File: src/rtl/axis_width_pkg.sv
// axis_width_pkg: shared widths and state encoding for the 512/64 AXI-Stream width converters
package axis_width_pkg;
   localparam int C_S00_AXIS_TDATA_WIDTH = 512;
   localparam int C_M00_AXIS_TDATA_WIDTH = 64;
   localparam int NUM_OF_BEATS = C_S00_AXIS_TDATA_WIDTH / C_M00_AXIS_TDATA_WIDTH;
   localparam int LANE_W = $clog2(NUM_OF_BEATS);
   localparam int KEEP_PER_LANE = 8;
   localparam int S_KEEP_W = C_S00_AXIS_TDATA_WIDTH / 8;
   localparam int M_KEEP_W = C_M00_AXIS_TDATA_WIDTH / 8;
   typedef enum logic {EMPTY, SERIALIZE} state_t;
endpackage

File: src/rtl/axis_keep_last_lane.sv
// axis_keep_last_lane: index of the highest lane with any TKEEP bit set, plus an all-zero flag
module axis_keep_last_lane
   import axis_width_pkg::*;
(
   input  logic [S_KEEP_W-1:0] tkeep,
   output logic [LANE_W-1:0]   last_lane,
   output logic                all_zero
);
   always_comb begin
      last_lane = '0;
      all_zero = 1'b1;
      for (int i = 0; i < NUM_OF_BEATS; i++)
         if (|tkeep[i*KEEP_PER_LANE +: KEEP_PER_LANE]) begin
            last_lane = LANE_W'(i);
            all_zero = 1'b0;
         end
   end
endmodule

File: src/rtl/axis_downsizer_512_to_64.sv
// axis_downsizer_512_to_64: serialises 512-bit AXI-Stream beats into 64-bit lanes, LSB lane first,
// trimming trailing empty lanes by TKEEP and preserving TLAST.
module axis_downsizer_512_to_64
   import axis_width_pkg::*;
(
   input  logic                              aclk,
   input  logic                              aresetn,
   input  logic [C_S00_AXIS_TDATA_WIDTH-1:0] S_AXIS_TDATA,
   input  logic [S_KEEP_W-1:0]               S_AXIS_TKEEP,
   input  logic                              S_AXIS_TVALID,
   input  logic                              S_AXIS_TLAST,
   output logic                              S_AXIS_TREADY,
   output logic [C_M00_AXIS_TDATA_WIDTH-1:0] M_AXIS_TDATA,
   output logic [M_KEEP_W-1:0]               M_AXIS_TKEEP,
   output logic                              M_AXIS_TVALID,
   output logic                              M_AXIS_TLAST,
   input  logic                              M_AXIS_TREADY
);
   state_t state, state_d;
   logic [C_S00_AXIS_TDATA_WIDTH-1:0] data_q;
   logic [S_KEEP_W-1:0] keep_q;
   logic last_q;
   logic [LANE_W-1:0] lane, last_lane_q, enc_lane;
   logic enc_zero, in_hs, out_hs, beat_done, keep_beat;

   axis_keep_last_lane u_enc (.tkeep(S_AXIS_TKEEP), .last_lane(enc_lane), .all_zero(enc_zero));

   assign M_AXIS_TVALID = state == SERIALIZE;
   assign out_hs = M_AXIS_TVALID && M_AXIS_TREADY;
   assign beat_done = out_hs && lane == last_lane_q;
   // Accepting on the final lane handshake lets wide beats stream without a bubble.
   assign S_AXIS_TREADY = state == EMPTY || beat_done;
   assign in_hs = S_AXIS_TVALID && S_AXIS_TREADY;
   assign keep_beat = !enc_zero || S_AXIS_TLAST;
   assign M_AXIS_TDATA = data_q[lane*C_M00_AXIS_TDATA_WIDTH +: C_M00_AXIS_TDATA_WIDTH];
   assign M_AXIS_TKEEP = keep_q[lane*KEEP_PER_LANE +: KEEP_PER_LANE];
   assign M_AXIS_TLAST = M_AXIS_TVALID && last_q && lane == last_lane_q;

   always_comb begin
      state_d = state;
      state_d = in_hs ? (keep_beat ? SERIALIZE : EMPTY) : beat_done ? EMPTY : state;
   end

   always_ff @(posedge aclk or negedge aresetn)
      if (!aresetn) state <= EMPTY;
      else state <= state_d;

   always_ff @(posedge aclk or negedge aresetn)
      if (!aresetn) begin
         data_q <= '0;
         keep_q <= '0;
         last_q <= 1'b0;
         last_lane_q <= '0;
         lane <= '0;
      end else begin
         if (in_hs && keep_beat) begin
            data_q <= S_AXIS_TDATA;
            keep_q <= S_AXIS_TKEEP;
            last_q <= S_AXIS_TLAST;
            last_lane_q <= enc_lane;
         end
         lane <= (in_hs || beat_done) ? '0 : out_hs ? lane + 1'b1 : lane;
      end
endmodule

File: config.mk
export PLATFORM = ihp-sg13g2
export DESIGN_NAME = axis_downsizer_512_to_64
export DESIGN_NICKNAME = d
export VERILOG_FILES = /design/src/rtl/axis_width_pkg.sv /design/src/rtl/axis_keep_last_lane.sv /design/src/rtl/axis_downsizer_512_to_64.sv
export SDC_FILE = /design/constraint.sdc
export NUM_CORES = 1
export LEC_CHECK = 0
export BUFFER_PORTS_ARGS = -buffer_cell sg13g2_buf_2
export CELL_PAD_IN_SITES_DETAIL_PLACEMENT = 1
export CELL_PAD_IN_SITES_GLOBAL_PLACEMENT = 2
export CORE_MARGIN = 17
export CORE_UTILIZATION = 41
export DETAILED_ROUTE_END_ITERATION = 10
export PLACE_DENSITY_LB_ADDON = 0.12
export SLEW_MARGIN = 20
export SYNTH_ARGS = -nofsm -noshare
export SYNTH_HDL_FRONTEND = slang
export SYNTH_SLANG_ARGS = --single-unit
File: constraint.sdc
create_clock -name aclk -period 1.7 [get_ports aclk]
set_input_delay 0.255 -clock aclk [delete_from_list [all_inputs] [get_ports aclk]]
set_output_delay 0.255 -clock aclk [all_outputs]
set_load 0.005 [all_outputs]
Word-level counts from Yosys, hierarchy flattened
Cells that the tools add are included.
- add/subtract/negate cells: 1
- eq/ne operators: 1
- shift operators: 2
- multiplexer cells: 20
- bitwise logic cells: 1
- reduce and logical (&&, ||, !) cells: 20
- operators with widths (kind ; number):
    indexed part select 512 x 10 -> 64 bit ; 1
    OR reduction 8 bit ; 8
    indexed part select 64 x 7 -> 8 bit ; 1
    two-way mux 3 bit ; 6
    two-way mux 1 bit ; 12
    logical AND 1 bit ; 6
    two-way mux 2 bit ; 2
    nonzero test 2 bit ; 2
    adder 3 x 1 -> 3 bit, second input constant ; 1
    equality test 3 bit ; 1
    logical OR 1 bit ; 3
    logical NOT 1 bit ; 1
    inverter 1 bit ; 1
- bits in registers: 584
- output and inout bits: 75

Logic depth before layout (Yosys ltp)
Gate-level depths: netlist of run 1.
- word-level depth: 13
- depth in mapped cells: 11
- depth with buffers taken out: 5

Modules after synthesis
From an unflattened synthesis of run 1, not the netlist that was laid out.
- cells, all modules: 1560
- area total of the unflattened synthesis: 49587.5 um^2
- by module, submodules not included (module ; instances ; cells an instance ; area each (um^2) ; sequential area each (um^2)):
    axis_downsizer_512_to_64 ; 1 ; 1527 ; 49204.7 ; 28609.5
    axis_keep_last_lane ; 1 ; 33 ; 382.8 ; 0.0

Least setup slack after synthesis of run 1
Ideal clock, no wire load.
- path type: reg2out
- start point: register lane[2]
- end point: output M_AXIS_TDATA[43]
- arrival time: 1233 ps
- path slack: 212 ps
- cell stages (with the launch flop): 6
- path buffers: 3
- cell sequence: dfrbpq_1 > buf_1 > buf_1 > buf_2 > mux4_1 > mux2_1
- cells in the longest elaborated chain, start to end: 1
- ends and longest elaborated chain (element ; line ; RTL):
    start: declaration ; axis_downsizer_512_to_64.sv:23 ; logic [LANE_W-1:0] lane, last_lane_q, enc_lane;
    start signal: assignment ; axis_downsizer_512_to_64.sv:62 ; lane <= (in_hs || beat_done) ? '0 : out_hs ? lane + 1'b1 : lane;
    indexed part select 512 x 10 -> 64 bit ; axis_downsizer_512_to_64.sv:35 ; assign M_AXIS_TDATA = data_q[lane*C_M00_AXIS_TDATA_WIDTH +: C_M00_AXIS_TDATA_WIDTH];
    end: declaration ; axis_downsizer_512_to_64.sv:13 ; output logic [C_M00_AXIS_TDATA_WIDTH-1:0] M_AXIS_TDATA,
No other way between the ends.

Worst setup path in the final report of run 1
- start point: register lane[2]
- end point: output M_AXIS_TKEEP[2]
- cells in the longest elaborated chain, start to end: 1
- ends and longest elaborated chain (element ; line ; RTL):
    indexed part select 64 x 7 -> 8 bit ; axis_downsizer_512_to_64.sv:36 ; assign M_AXIS_TKEEP = keep_q[lane*KEEP_PER_LANE +: KEEP_PER_LANE];
    end: declaration ; axis_downsizer_512_to_64.sv:14 ; output logic [M_KEEP_W-1:0] M_AXIS_TKEEP,
No other way between the ends.

==> metrics.md, run 1 <==
| Metric | Value |
|---|---|
| Clock Path Buffers | 3 |
| Commonest cells after routing, fill and taps aside | 713 x buf_2, 648 x mux2_1, 583 x dfrbpq_1 |
| Clock slew at reported path FFs | ~0.02 ns |
| Global-route wire length before repair | 169,000 µm |
| Multi-input logic area | around 18,000 µm² |
| Post-route ant nets | 0 |
| Fill cells | roughly 6,500 |
| Crit-path max FO | 8 |
| Seq/Total Area, Yosys | 0.589 |
| Hold Crit Class | primary input to flop |
| # clock sinks | a little under 600 |
| Most Used Layer, Global Route | Metal2 |
| # rows | 90 |
| Final HPWL from detailed placement | approximately 100,000 µm |
| Post-synthesis cell count | approximately 1,600 |
| Flops & latches, synth | about 580 |
| ANT cells | 0 |
| Metal2 Wirelength | approximately 62,000 µm |
| Drt wl/cell | between 40 and 50 µm |
| CP Capture Type | primary output |
| RSZ-0062 raised after global routing | true |
| Endpoints failing setup | 0 |
| Die width | between 300 and 400 µm |
| Reg area | 28,600 µm² |
| Leakage power total | approximately 3800 nW |
| Metal3 usage | 0.185 |
| Number of global-route vias before repair | between 15,000 and 20,000 |
| DIE HEIGHT | ~380 µm |
| Initial core utilization | 0.415 |
| Final Instance Area | 61,900 µm² |
| Via Count | 16,600 |
| Initial antenna violation count | 0 |
| Die area | 143,000 µm² |
| Initial DRC count | around 540 |
| Worst Tran Pin Value | 0.268 ns |
| Status | complete, but fails checks |
| Share of cells above drive strength 1 | 0.376 |
| Fin crit period | roughly 1.6 ns |
| CTS tree | done |
| Mapped Area | 48,600 µm² |
| Inserted Clock Buffers | 90 |
| Max-fanout violation count | 1 |
| CP Class | flop to primary output |
| Crit path DAT | roughly 1.4 ns |
| Final WL | about 120,000 µm |
| Dominant cell type by area after synthesis | dfrbpq_1 |
| Syn. warnings | 1 |
| CP required | 1.44 ns |
| First drt pass iteration count | 4 |
| Buffers on Ports | 655 |
| Io pins | between 600 and 700 |
| Clock skew | about 0.008 ns |
| Gr ovfl total | 0 |
| Syn-to-layout area delta | 27.5% |
| Worst-skew pair later-pin latency | between 0.3 and 0.4 ns |
| Nets | between 3,000 and 4,000 |
| Mapped Nets | 2,147 |
| Clock Tree Root | buf_16 |
| Synth unique cells | 27 |
| Commonest non-fill, non-tap cell in the layout | buf_2 |
| Metal3 WL | between 50,000 and 60,000 µm |
| DRC Markers | 0 |
| Failing checks | max-fanout violations |
| Number of max-cap violations | 0 |
| Total GRT Usage | 0.106 |
| Fin crit share | 0.962 |
| Pin count of the biggest net entering global routing | 17 |
| H-tree levels | 4 |
| GRT Metal4 Usage | 0.0000878 |
| Metal2 usage | 0.245 |
| Hold Slack | between 0.1 and 0.15 ns |
| Fmax | slightly above 600 MHz |
| Count of final hold-check violations | 0 |
| Synth top area share | 0.589 |
| Max IR drop VDD | about 21 mV |
| Vias per cell | about 6.4 |
| GP Congestion | roughly 0.59 |
| Synth top area cells | dfrbpq_1 59%, mux2_1 24%, mux4_1 11%, buf_8 2.5%, buf_1 0.66% |
| Relative slew slack | 0.893 |
| Num tapcells | 0 |
| Area of placed instances | ~57,000 µm² |
| Mean Syn Cell Area | 31.0 µm² |
| Pins Over Slew Limit | 0 |
| Pwr Density | 1020 nW/µm² |
| WL Metal4 | around 820 µm |
| Worst Setup Start Kind | flop |
| Core footprint | 117,000 µm² |
==> kinds of logic (layout without fill, tap and decap cells) <==
logic type,after synthesis,in the layout,synth area share
AO/OA/AOI/OAI,18,18,0.00359
buffers and inverters,119,1127,0.0399
XOR/XNOR,3,3,0.000897
multiplexers,794,794,0.356
AND/OR/NAND/NOR,48,48,0.0105
flip-flops,584,584,0.589
==> power by group <==
group	switching (W)	internal [W]
Clock	0.00420	0.00828
Sequential	0.00235	0.0282
Combinational	0.00682	0.0133
==> metal layers <==
metal   share of wire  vias to the layer above
Metal5              0                        -
Metal4         0.0068                        0
Metal3           0.48                       82
Metal2           0.52                     7891
Metal1              -                     8601
==> synthesized netlist by cell type (all sizes together) <==
library cell and count:
inv 5, nor2b 1, a21oi 6, o21ai 10, a22oi 1, nand4 3
nand3 3, nand2 11, and3 1, or2 1, or3 1, and2 2
nor3 2, mux4 144, nor4 19, a21o 1, xor2 3, dfrbpq 584
nor2 4, mux2 650, buf 114
==> cell type report <==
| class | count | area share |
|---|---|---|
| multi-input combinational | 863 | 0.291 |
| clock buffer | 97 | 0.0711 |
| timing repair buffer | 1025 | 0.175 |
| inverter | 5 | 0.000469 |
| sequential | 584 | 0.462 |
==> critical path, stage by stage, from the launching register on <==
cell	delay [ns]
dfrbpq_2	0.21
buf_8	0.11
buf_8	0.10
buf_8	0.11
mux4_1	0.26
mux2_1	0.16
buf_2	0.09
==> path summary, 6_finish.rpt <==
path	startpoint	to	slack, ns	depth (start not counted)
max in group asynchronous	aresetn	data_q[212]$_DFFE_PN0P_	0.79	5
min	S_AXIS_TDATA[355]	data_q[355]$_DFFE_PN0P_	0.11	2
max reg2reg	lane[2]$_DFFE_PN0P_	data_q[48]$_DFFE_PN0P_	0.10	10
min in group asynchronous	aresetn	data_q[439]$_DFFE_PN0P_	0.39	2
max	lane[2]$_DFFE_PN0P_	M_AXIS_TKEEP[2]	0.06	6
min reg2reg	last_lane_q[2]$_DFFE_PN0P_	last_lane_q[2]$_DFFE_PN0P_	0.30	2
==> flip-flops by register name, summed over array words and instances, names as in the netlist <==
name,cells
last_q,1
keep_q,64
data_q,512
lane,3
M_AXIS_TVALID,1
last_lane_q,3
==> per-stage QoR <==
step	setup TNS (ns)	setup WS, ns	util	power (W)	std cells
after floorplan	0	0.212	-	0.0436	1566
after detailed placement	-92.28	-0.247	0.483	0.0499	2476
after global routing	-0.580	-0.0685	0.530	0.0656	2574
after CTS	-0.00470	-0.00348	0.527	0.0632	2574
after global placement	-104.07	-0.249	0.483	0.0495	2475
final	0	0.0646	0.530	0.0631	2574
==> timing repair <==
action,4_1_cts,5_1_grt
endpoints found under the hold margin,0,0
pin swaps,0,1
resized for setup,114,38
hold buffers,0,0
setup buffers,1,0
endpoints found under the setup margin,72,161
Power figures use the tool's default switching activity.
==> run 2, diff against run 1 <==
--- a/config.mk
+++ b/config.mk
@@ -9,7 +9,7 @@
 export CELL_PAD_IN_SITES_DETAIL_PLACEMENT = 1
 export CELL_PAD_IN_SITES_GLOBAL_PLACEMENT = 2
 export CORE_MARGIN = 17
-export CORE_UTILIZATION = 41
+export CORE_UTILIZATION = 44
 export DETAILED_ROUTE_END_ITERATION = 10
 export PLACE_DENSITY_LB_ADDON = 0.12
 export SLEW_MARGIN = 20
==> constraint.sdc (replaced) <==
create_clock -name aclk -period 1.9 [get_ports aclk]
set_input_delay 0.285 -clock aclk [delete_from_list [all_inputs] [get_ports aclk]]
set_output_delay 0.285 -clock aclk [all_outputs]
set_load 0.005 [all_outputs]
==> run 2 against run 1 <==
Net effect:
- die area fell by 6.2%
- cell area fell by 1.7%
- first-iteration DRC count rose by 41%
- highest routed layer is now Metal5
- via count rose by 0.14%
- the flow still finishes with violations (max-fanout violations)
- clock power fell by 11%
- sequential share of layout area rose by 0.79 points
- cell count fell by 1.8%
- wire length fell by 1.7%
- sequential power fell by 10%
- combinational power fell by 14%
==> metrics.md, run 2 (synthesis gave the netlist of run 1 again) <==
| Metric | Value |
|---|---|
| ANT cells | 0 (unchanged) |
| Failing checks | max-fanout violations |
| Clock slew at reported path FFs | 0.02 ns (about the same) |
| Num tapcells | 0 (unchanged) |
| Worst Setup Start Kind | flop |
| Gr ovfl total | 0 (unchanged) |
| GP Congestion | 0.617 (+3.8%) |
| Hold Path End | data_q[93]$_DFFE_PN0P_ |
| Worst Tran Pin Value | 0.312 ns (+0.0441 ns) |
| Worst path max stage delay | 0.29 ns (+0.03 ns) |
| Status | complete, but fails checks |
| H-tree levels | 4 (unchanged) |
| Core footprint | 109,000 µm² (-6.7%) |
| # rows | 87 (-3.3%) |
| Final WL | 118,000 µm (-1.7%) |
| Die area | 134,000 µm² (-6.2%) |
| Nets | 3,103 (-1.5%) |
| Share of cells above drive strength 1 | 0.368 (-0.00765) |
| First drt pass iteration count | 4 (unchanged) |
| Clock skew | 0.0117 ns (+0.00370 ns) |
| Clock Tree Root | buf_16 |
| Pins Over Slew Limit | 0 (unchanged) |
| Pwr Density | 916 nW/µm² (-10%) |
| Die width | 366 µm (-3.2%) |
| Inserted Clock Buffers | 90 (unchanged) |
| Final Instance Area | 60,900 µm² (-1.7%) |
| Commonest non-fill, non-tap cell in the layout | buf_2 |
| Area of placed instances | 56,200 µm² (-0.46%) |
| Hold Path Origin | S_AXIS_TDATA[93] |
| Reg2Reg Setup Slack | 0.26 ns (+0.16 ns) |
| Fin crit share | 0.928 |
| Number of max-cap violations | 0 (unchanged) |
| Metal3 usage | 0.187 (+0.00248) |
| Max-fanout violation count | 1 (unchanged) |
| Fin crit period | between 1.5 and 2 ns |
| Hold path cells | 2 (unchanged) |
| Global-route wire length before repair | 165,000 µm (-2.8%) |
| CP required | 1.62 ns (+0.18 ns) |
| Crit-path max FO | 8 (unchanged) |
| CP max-delay cell | mux4_1 |
| Crit path DAT | 1.48 ns (+0.10 ns) |
| Pin count of the biggest net entering global routing | 17 (unchanged) |
| Crit path launch | lane[2]$_DFFE_PN0P_ |
| GRT Metal4 Usage | 0.00113 (+0.00104) |
| Io pins | 656 (unchanged) |
| CP Capture Type | primary output |
| Final HPWL from detailed placement | 97,200 µm (-1.6%) |
| Clock Path Buffers | 3 (unchanged) |
| Worst r2r path cells | 9 (-1) |
| Total GRT Usage | 0.111 (+0.00426) |
| Endpoints failing setup | 0 (unchanged) |
| Leakage power total | 3370 nW (-12%) |
| Drt wl/cell | 46.5 µm (about the same) |
| Reg2Reg Launch Point | lane[0]$_DFFE_PN0P_ |
| # clock sinks | 584 (unchanged) |
| CP Class | flop to primary output |
| Commonest cells after routing, fill and taps aside | 717 x buf_2, 649 x mux2_1, 583 x dfrbpq_1 |
| Initial core utilization | 0.445 (+0.0299) |
| Number of global-route vias before repair | 19,400 (-1.1%) |
| Max IR drop VDD | 7.11 mV (-66%) |
| Post-route ant nets | 0 (unchanged) |
| Fmax | around 570 MHz |
| DRC Markers | 0 (unchanged) |
| Relative slew slack | 0.876 (-0.0176) |
| Vias per cell | 6.57 (+2.0%) |
| Metal2 usage | 0.260 (+0.0149) |
| Largest Register | data_q |
| Hold Crit Class | primary input to flop |
| CTS tree | done |
| Fill cells | 5,971 (-8.8%) |
| Count of final hold-check violations | 0 (unchanged) |
| Initial antenna violation count | 0 (unchanged) |
| Via Count | 16,600 (+0.14%) |
| RSZ-0062 raised after global routing | false |
| Most Used Layer, Global Route | Metal2 |
| Max FFs per register | 512 (unchanged) |
| Largest registers | data_q: 512 flops, keep_q: 64 flops |
| Critical Path, Cell by Cell | buf_8 > buf_2 > buf_8 > mux4_1 > mux2_2 > buf_2 |
| Syn-to-layout area delta | 25.4% |
| Initial DRC count | 758 (+41%) |
| Setup TNS Final | 0 ns (unchanged) |
| Buffers on Ports | 655 (unchanged) |
| Reg2reg end | data_q[405]$_DFFE_PN0P_ |
| DIE HEIGHT | 366 µm (-3.2%) |
| Worst-skew pair later-pin latency | 0.34 ns (about the same) |
## run 2: cell count changes in the layout (fill, tap and decap cells not counted), sizes merged
cell	change
buf	-47
## run 2: repair_timing
| item | 4_1_cts | 5_1_grt |
|---|---|---|
| resized for setup | 31 | 26 |
| endpoints found under the setup margin | 63 | 39 |
| hold buffers | 0 | 0 |
| cloned | 0 | 0 |
| setup buffers | 0 | 0 |
## run 2: worst max path at each step
stage	to	slack (ns)	depth (start not counted)
3_5_place_dp	data_q[405]$_DFFE_PN0P_	-0.1	12
4_1_cts	M_AXIS_TDATA[61]	0.005	7
5_1_grt	M_AXIS_TDATA[58]	0.001	6
2_1_floorplan	M_AXIS_TDATA[43]	0.38	5
3_3_place_gp	data_q[508]$_DFFE_PN0P_	0.07	11
6_report	M_AXIS_TKEEP[5]	0.14	6
## run 2: per-stage QoR
step,util,instances,worst slack [ns],hold slack (ns),power (W)
4_1_cts,0.557,2527,0.00548,0.0608,0.0560
3_3_place_gp,0.516,2429,0.0693,0.292,0.0443
5_1_grt,0.558,2527,0.00127,0.0457,0.0580
3_5_place_dp,0.516,2430,-0.0966,0.301,0.0447
2_1_floorplan,-,1566,0.382,0.278,0.0390
6_report,0.558,2527,0.136,0.134,0.0558
## run 2: routing by layer
metal	routed length [µm]	vias up
Metal1	-	8485
Metal2	61300	7993
Metal3	54700	118
Metal4	1450	2
Metal5	63	-
## run 2: area by class of cell
| cell class | count | area (µm²) | area share |
|---|---|---|---|
| sequential | 584 | 28600 | 0.470 |
| multi-input combinational | 863 | 18000 | 0.296 |
| timing repair buffer | 978 | 9820 | 0.161 |
| clock buffer | 97 | 4400 | 0.0723 |
| inverter | 5 | 29.0 | 0.000477 |
## run 2: worst max-delay path, delay by kind of cell, from the launching register on
family                 cells  cell delay [ns]
DFF                        1             0.22
muxes                      2             0.48
buffers and inverters      4             0.45
## run 2: power breakdown
group	internal (W)	switching, W
Combinational	0.0113	0.00599
Clock	0.00741	0.00371
Sequential	0.0252	0.00212
==> run 3, diff against run 2 <==
--- a/config.mk
+++ b/config.mk
@@ -11,7 +11,8 @@
 export CORE_MARGIN = 17
 export CORE_UTILIZATION = 44
 export DETAILED_ROUTE_END_ITERATION = 10
-export PLACE_DENSITY_LB_ADDON = 0.12
+export HOLD_SLACK_MARGIN = 0.15
+export PLACE_DENSITY_LB_ADDON = 0.1
 export SLEW_MARGIN = 20
 export SYNTH_ARGS = -nofsm -noshare
 export SYNTH_HDL_FRONTEND = slang
==> run 3 against run 2 <==
Net effect:
- the run still ends with max-fanout violations unresolved
- non-clock buffer count grew 560
- sequential share of layout area shrank 6.2 points
- count of clock-buffer cells in the layout is the same
- clock power is essentially flat
- die area is the same
- via count grew 19%
- fmax shrank 3.7%
- combinational power grew 6%
- cell area grew 15%
- flip-flop and latch count is the same
- critical endpoint is now data_q[414]$_DFFE_PN0P_
- largest power group unchanged
==> metrics.md, run 3 (synthesis gave the netlist of run 1 again) <==
| Metric | Value |
|---|---|
| CP delay by family, top | buffers and inverters |
| Gr ovfl total | 0 (unchanged) |
| WL Metal4 | 3550 µm (+140%) |
| Final Instance Area | 70,100 µm² (+15%) |
| Critical Path, Cell by Cell | dlygate4sd3_1 > buf_2 > nor4_2 > nand2_2 > nor4_2 > a21oi_2 > buf_8 > buf_4 > buf_2 > mux2_1 |
| Max IR drop VDD | 9.40 mV (+32%) |
| Nets | 3,663 (+18%) |
| Pins Over Slew Limit | 0 (unchanged) |
| Setup TNS Final | 0 ns (unchanged) |
| Hold Path Origin | S_AXIS_TVALID |
| Worst Tran Pin Value | 0.527 ns (+0.215 ns) |
| Clock Path Buffers | 3 (unchanged) |
| Post-route ant nets | 0 (unchanged) |
| Fin crit share | 0.964 (+0.0355) |
| Global-route wire length before repair | 188,000 µm (+14%) |
| Fill cells | 5,607 (-6.1%) |
| Die width | 366 µm (unchanged) |
| # rows | 87 (unchanged) |
| Crit-path max FO | 8 (unchanged) |
| Hold Crit Class | primary input to flop |
| Multi-input logic area | 18,100 µm² (+0.37%) |
| Reg2Reg Launch Point | lane[0]$_DFFE_PN0P_ |
| Fin crit period | 1.83 ns (+0.0675 ns) |
| Final HPWL from detailed placement | 97,700 µm (+0.43%) |
| Commonest cells after routing, fill and taps aside | 718 x buf_2, 650 x mux2_1, 583 x dfrbpq_1 |
| Initial antenna violation count | 0 (unchanged) |
| Number of instances in the placed design | 2,411 (-0.78%) |
| Worst-skew pair later-pin latency | 0.34 ns (about the same) |
| Syn-to-layout area delta | 44.3% |
| Max-fanout violation count | 1 (unchanged) |
| Inserted Clock Buffers | 90 (unchanged) |
| Top sig layer | Metal5 |
| CP Capture Type | flop |
| Count of final hold-check violations | 0 (unchanged) |
| CTS tree | done |
| # clock sinks | 584 (unchanged) |
| CP max-delay cell | dlygate4sd3_1 |
| Via Count | 19,800 (+19%) |
| Metal3 WL | 58,500 µm (+6.9%) |
| Worst path max stage delay | 0.39 ns (+0.10 ns) |
| Fmax | 546 MHz (-3.7%) |
| Max FFs per register | 512 (unchanged) |
| Clock slew at reported path FFs | 0.03 ns (about the same) |
| Area of placed instances | 55,800 µm² (-0.72%) |
| Drt wl/cell | 44.9 µm (-3.5%) |
| Reg area | 28,600 µm² (unchanged) |
| Vias per cell | 6.41 (-2.5%) |
| Status | complete, but fails checks |
| Pin count of the biggest net entering global routing | 17 (unchanged) |
| Clock skew | 0.00819 ns (-0.00349 ns) |
| Metal2 Wirelength | 76,600 µm (+25%) |
| DIE HEIGHT | 366 µm (unchanged) |
| Relative slew slack | 0.790 (-0.0859) |
| Largest Register | data_q |
| DRC Markers | 0 (unchanged) |
| Clock Tree Root | buf_16 |
| Commonest non-fill, non-tap cell in the layout | buf_2 |
| WP buf/inv | 5 (+1) |
| Share of cells above drive strength 1 | 0.303 (-0.0651) |
| Crit path DAT | 2.04 ns (+0.56 ns) |
| CP required | 2.11 ns (+0.49 ns) |
| Largest registers | data_q: 512 flops, keep_q: 64 flops |
| Worst Setup Start Kind | primary input |
| Leakage power total | 2910 nW (-14%) |
| Io pins | 656 (unchanged) |
| Endpoints failing setup | 0 (unchanged) |
| Die area | 134,000 µm² (unchanged) |
| Pwr Density | 812 nW/µm² (-11%) |
| RSZ-0062 raised after global routing | true |
| Power Total | 0.0569 W (+2.0%) |
| H-tree levels | 4 (unchanged) |
| Final WL | 139,000 µm (+18%) |
| Cell Count, Final, Fillers Out | 3,088 (+22%) |
| Number of global-route vias before repair | 21,900 (+13%) |
| Crit path launch | S_AXIS_TLAST |
| Failing checks | max-fanout violations |
| Buffers on Ports | 655 (unchanged) |
| GP Congestion | 0.592 (-4.0%) |
| CP Class | primary input to flop |
| Num tapcells | 0 (unchanged) |
| Initial DRC count | 996 (+31%) |
| Number of max-cap violations | 0 (unchanged) |
| Total GRT Usage | 0.126 (+0.0149) |
| First drt pass iteration count | 4 (unchanged) |
| Core footprint | 109,000 µm² (unchanged) |
| Initial core utilization | 0.445 (unchanged) |
## run 3: cell count changes in the layout (fill, tap and decap cells not counted), sizes merged
| cell | delta |
|---|---|
| antennanp | +1 |
| dlygate4sd3 | +577 |
| buf | -17 |
## run 3: final timing paths
path / to / slack [ns] / cells past startpoint
max in group asynchronous: data_q[497]$_DFFE_PN0P_ / 0.91 / 4
hold reg to reg: data_q[503]$_DFFE_PN0P_ / 0.31 / 1
min in group asynchronous: data_q[92]$_DFFE_PN0P_ / 0.36 / 2
setup / recovery: data_q[414]$_DFFE_PN0P_ / 0.07 / 10
hold / removal: lane[0]$_DFFE_PN0P_ / 0.21 / 4
setup reg to reg: keep_q[22]$_DFFE_PN0P_ / 0.15 / 7
## run 3: where the power goes
group / internal [W] / switching, W
Clock: 0.00741 / 0.00376
Sequential: 0.0252 / 0.00225
Combinational: 0.0118 / 0.00645
Total: 0.0444 / 0.0125
## run 3: metal layers
layer / vias up / global-route usage
Metal5: - / 0
Metal4: 2 / 0.00254
Metal3: 342 / 0.198
Metal2: 9824 / 0.313
Metal1: 9612 / -
## run 3: per-stage QoR
stage	setup slack (ns)	utilization	hold slack [ns]
6_report	0.0688	0.643	0.207
5_1_grt	-0.0102	0.642	0.183
4_1_cts	0.00406	0.629	0.123
3_5_place_dp	-0.119	0.512	0.309
3_3_place_gp	-0.0814	0.512	0.300
2_1_floorplan	0.382	-	0.278
## run 3: timing repair
action	in CTS	in global routing
pin swaps	0	6
gates cloned	0	0
hold buffers	502	75
endpoints found under the hold margin	576	75
resized for setup	55	34
setup endpoints to repair	65	471
setup buffers	0	2
## run 3: layout make-up
type | instances | share of cell area
antenna | 1 | 0.0000777
sequential | 584 | 0.408
multi-input combinational | 863 | 0.258
timing repair buffer | 1538 | 0.270
clock buffer | 97 | 0.0628
inverter | 5 | 0.000414
## run 3: worst min-delay path: cells and delay by family
kind / cells / cell delay (ns)
buffers and inverters: 2 / 0.12
AND/OR/NAND/NOR: 2 / 0.11
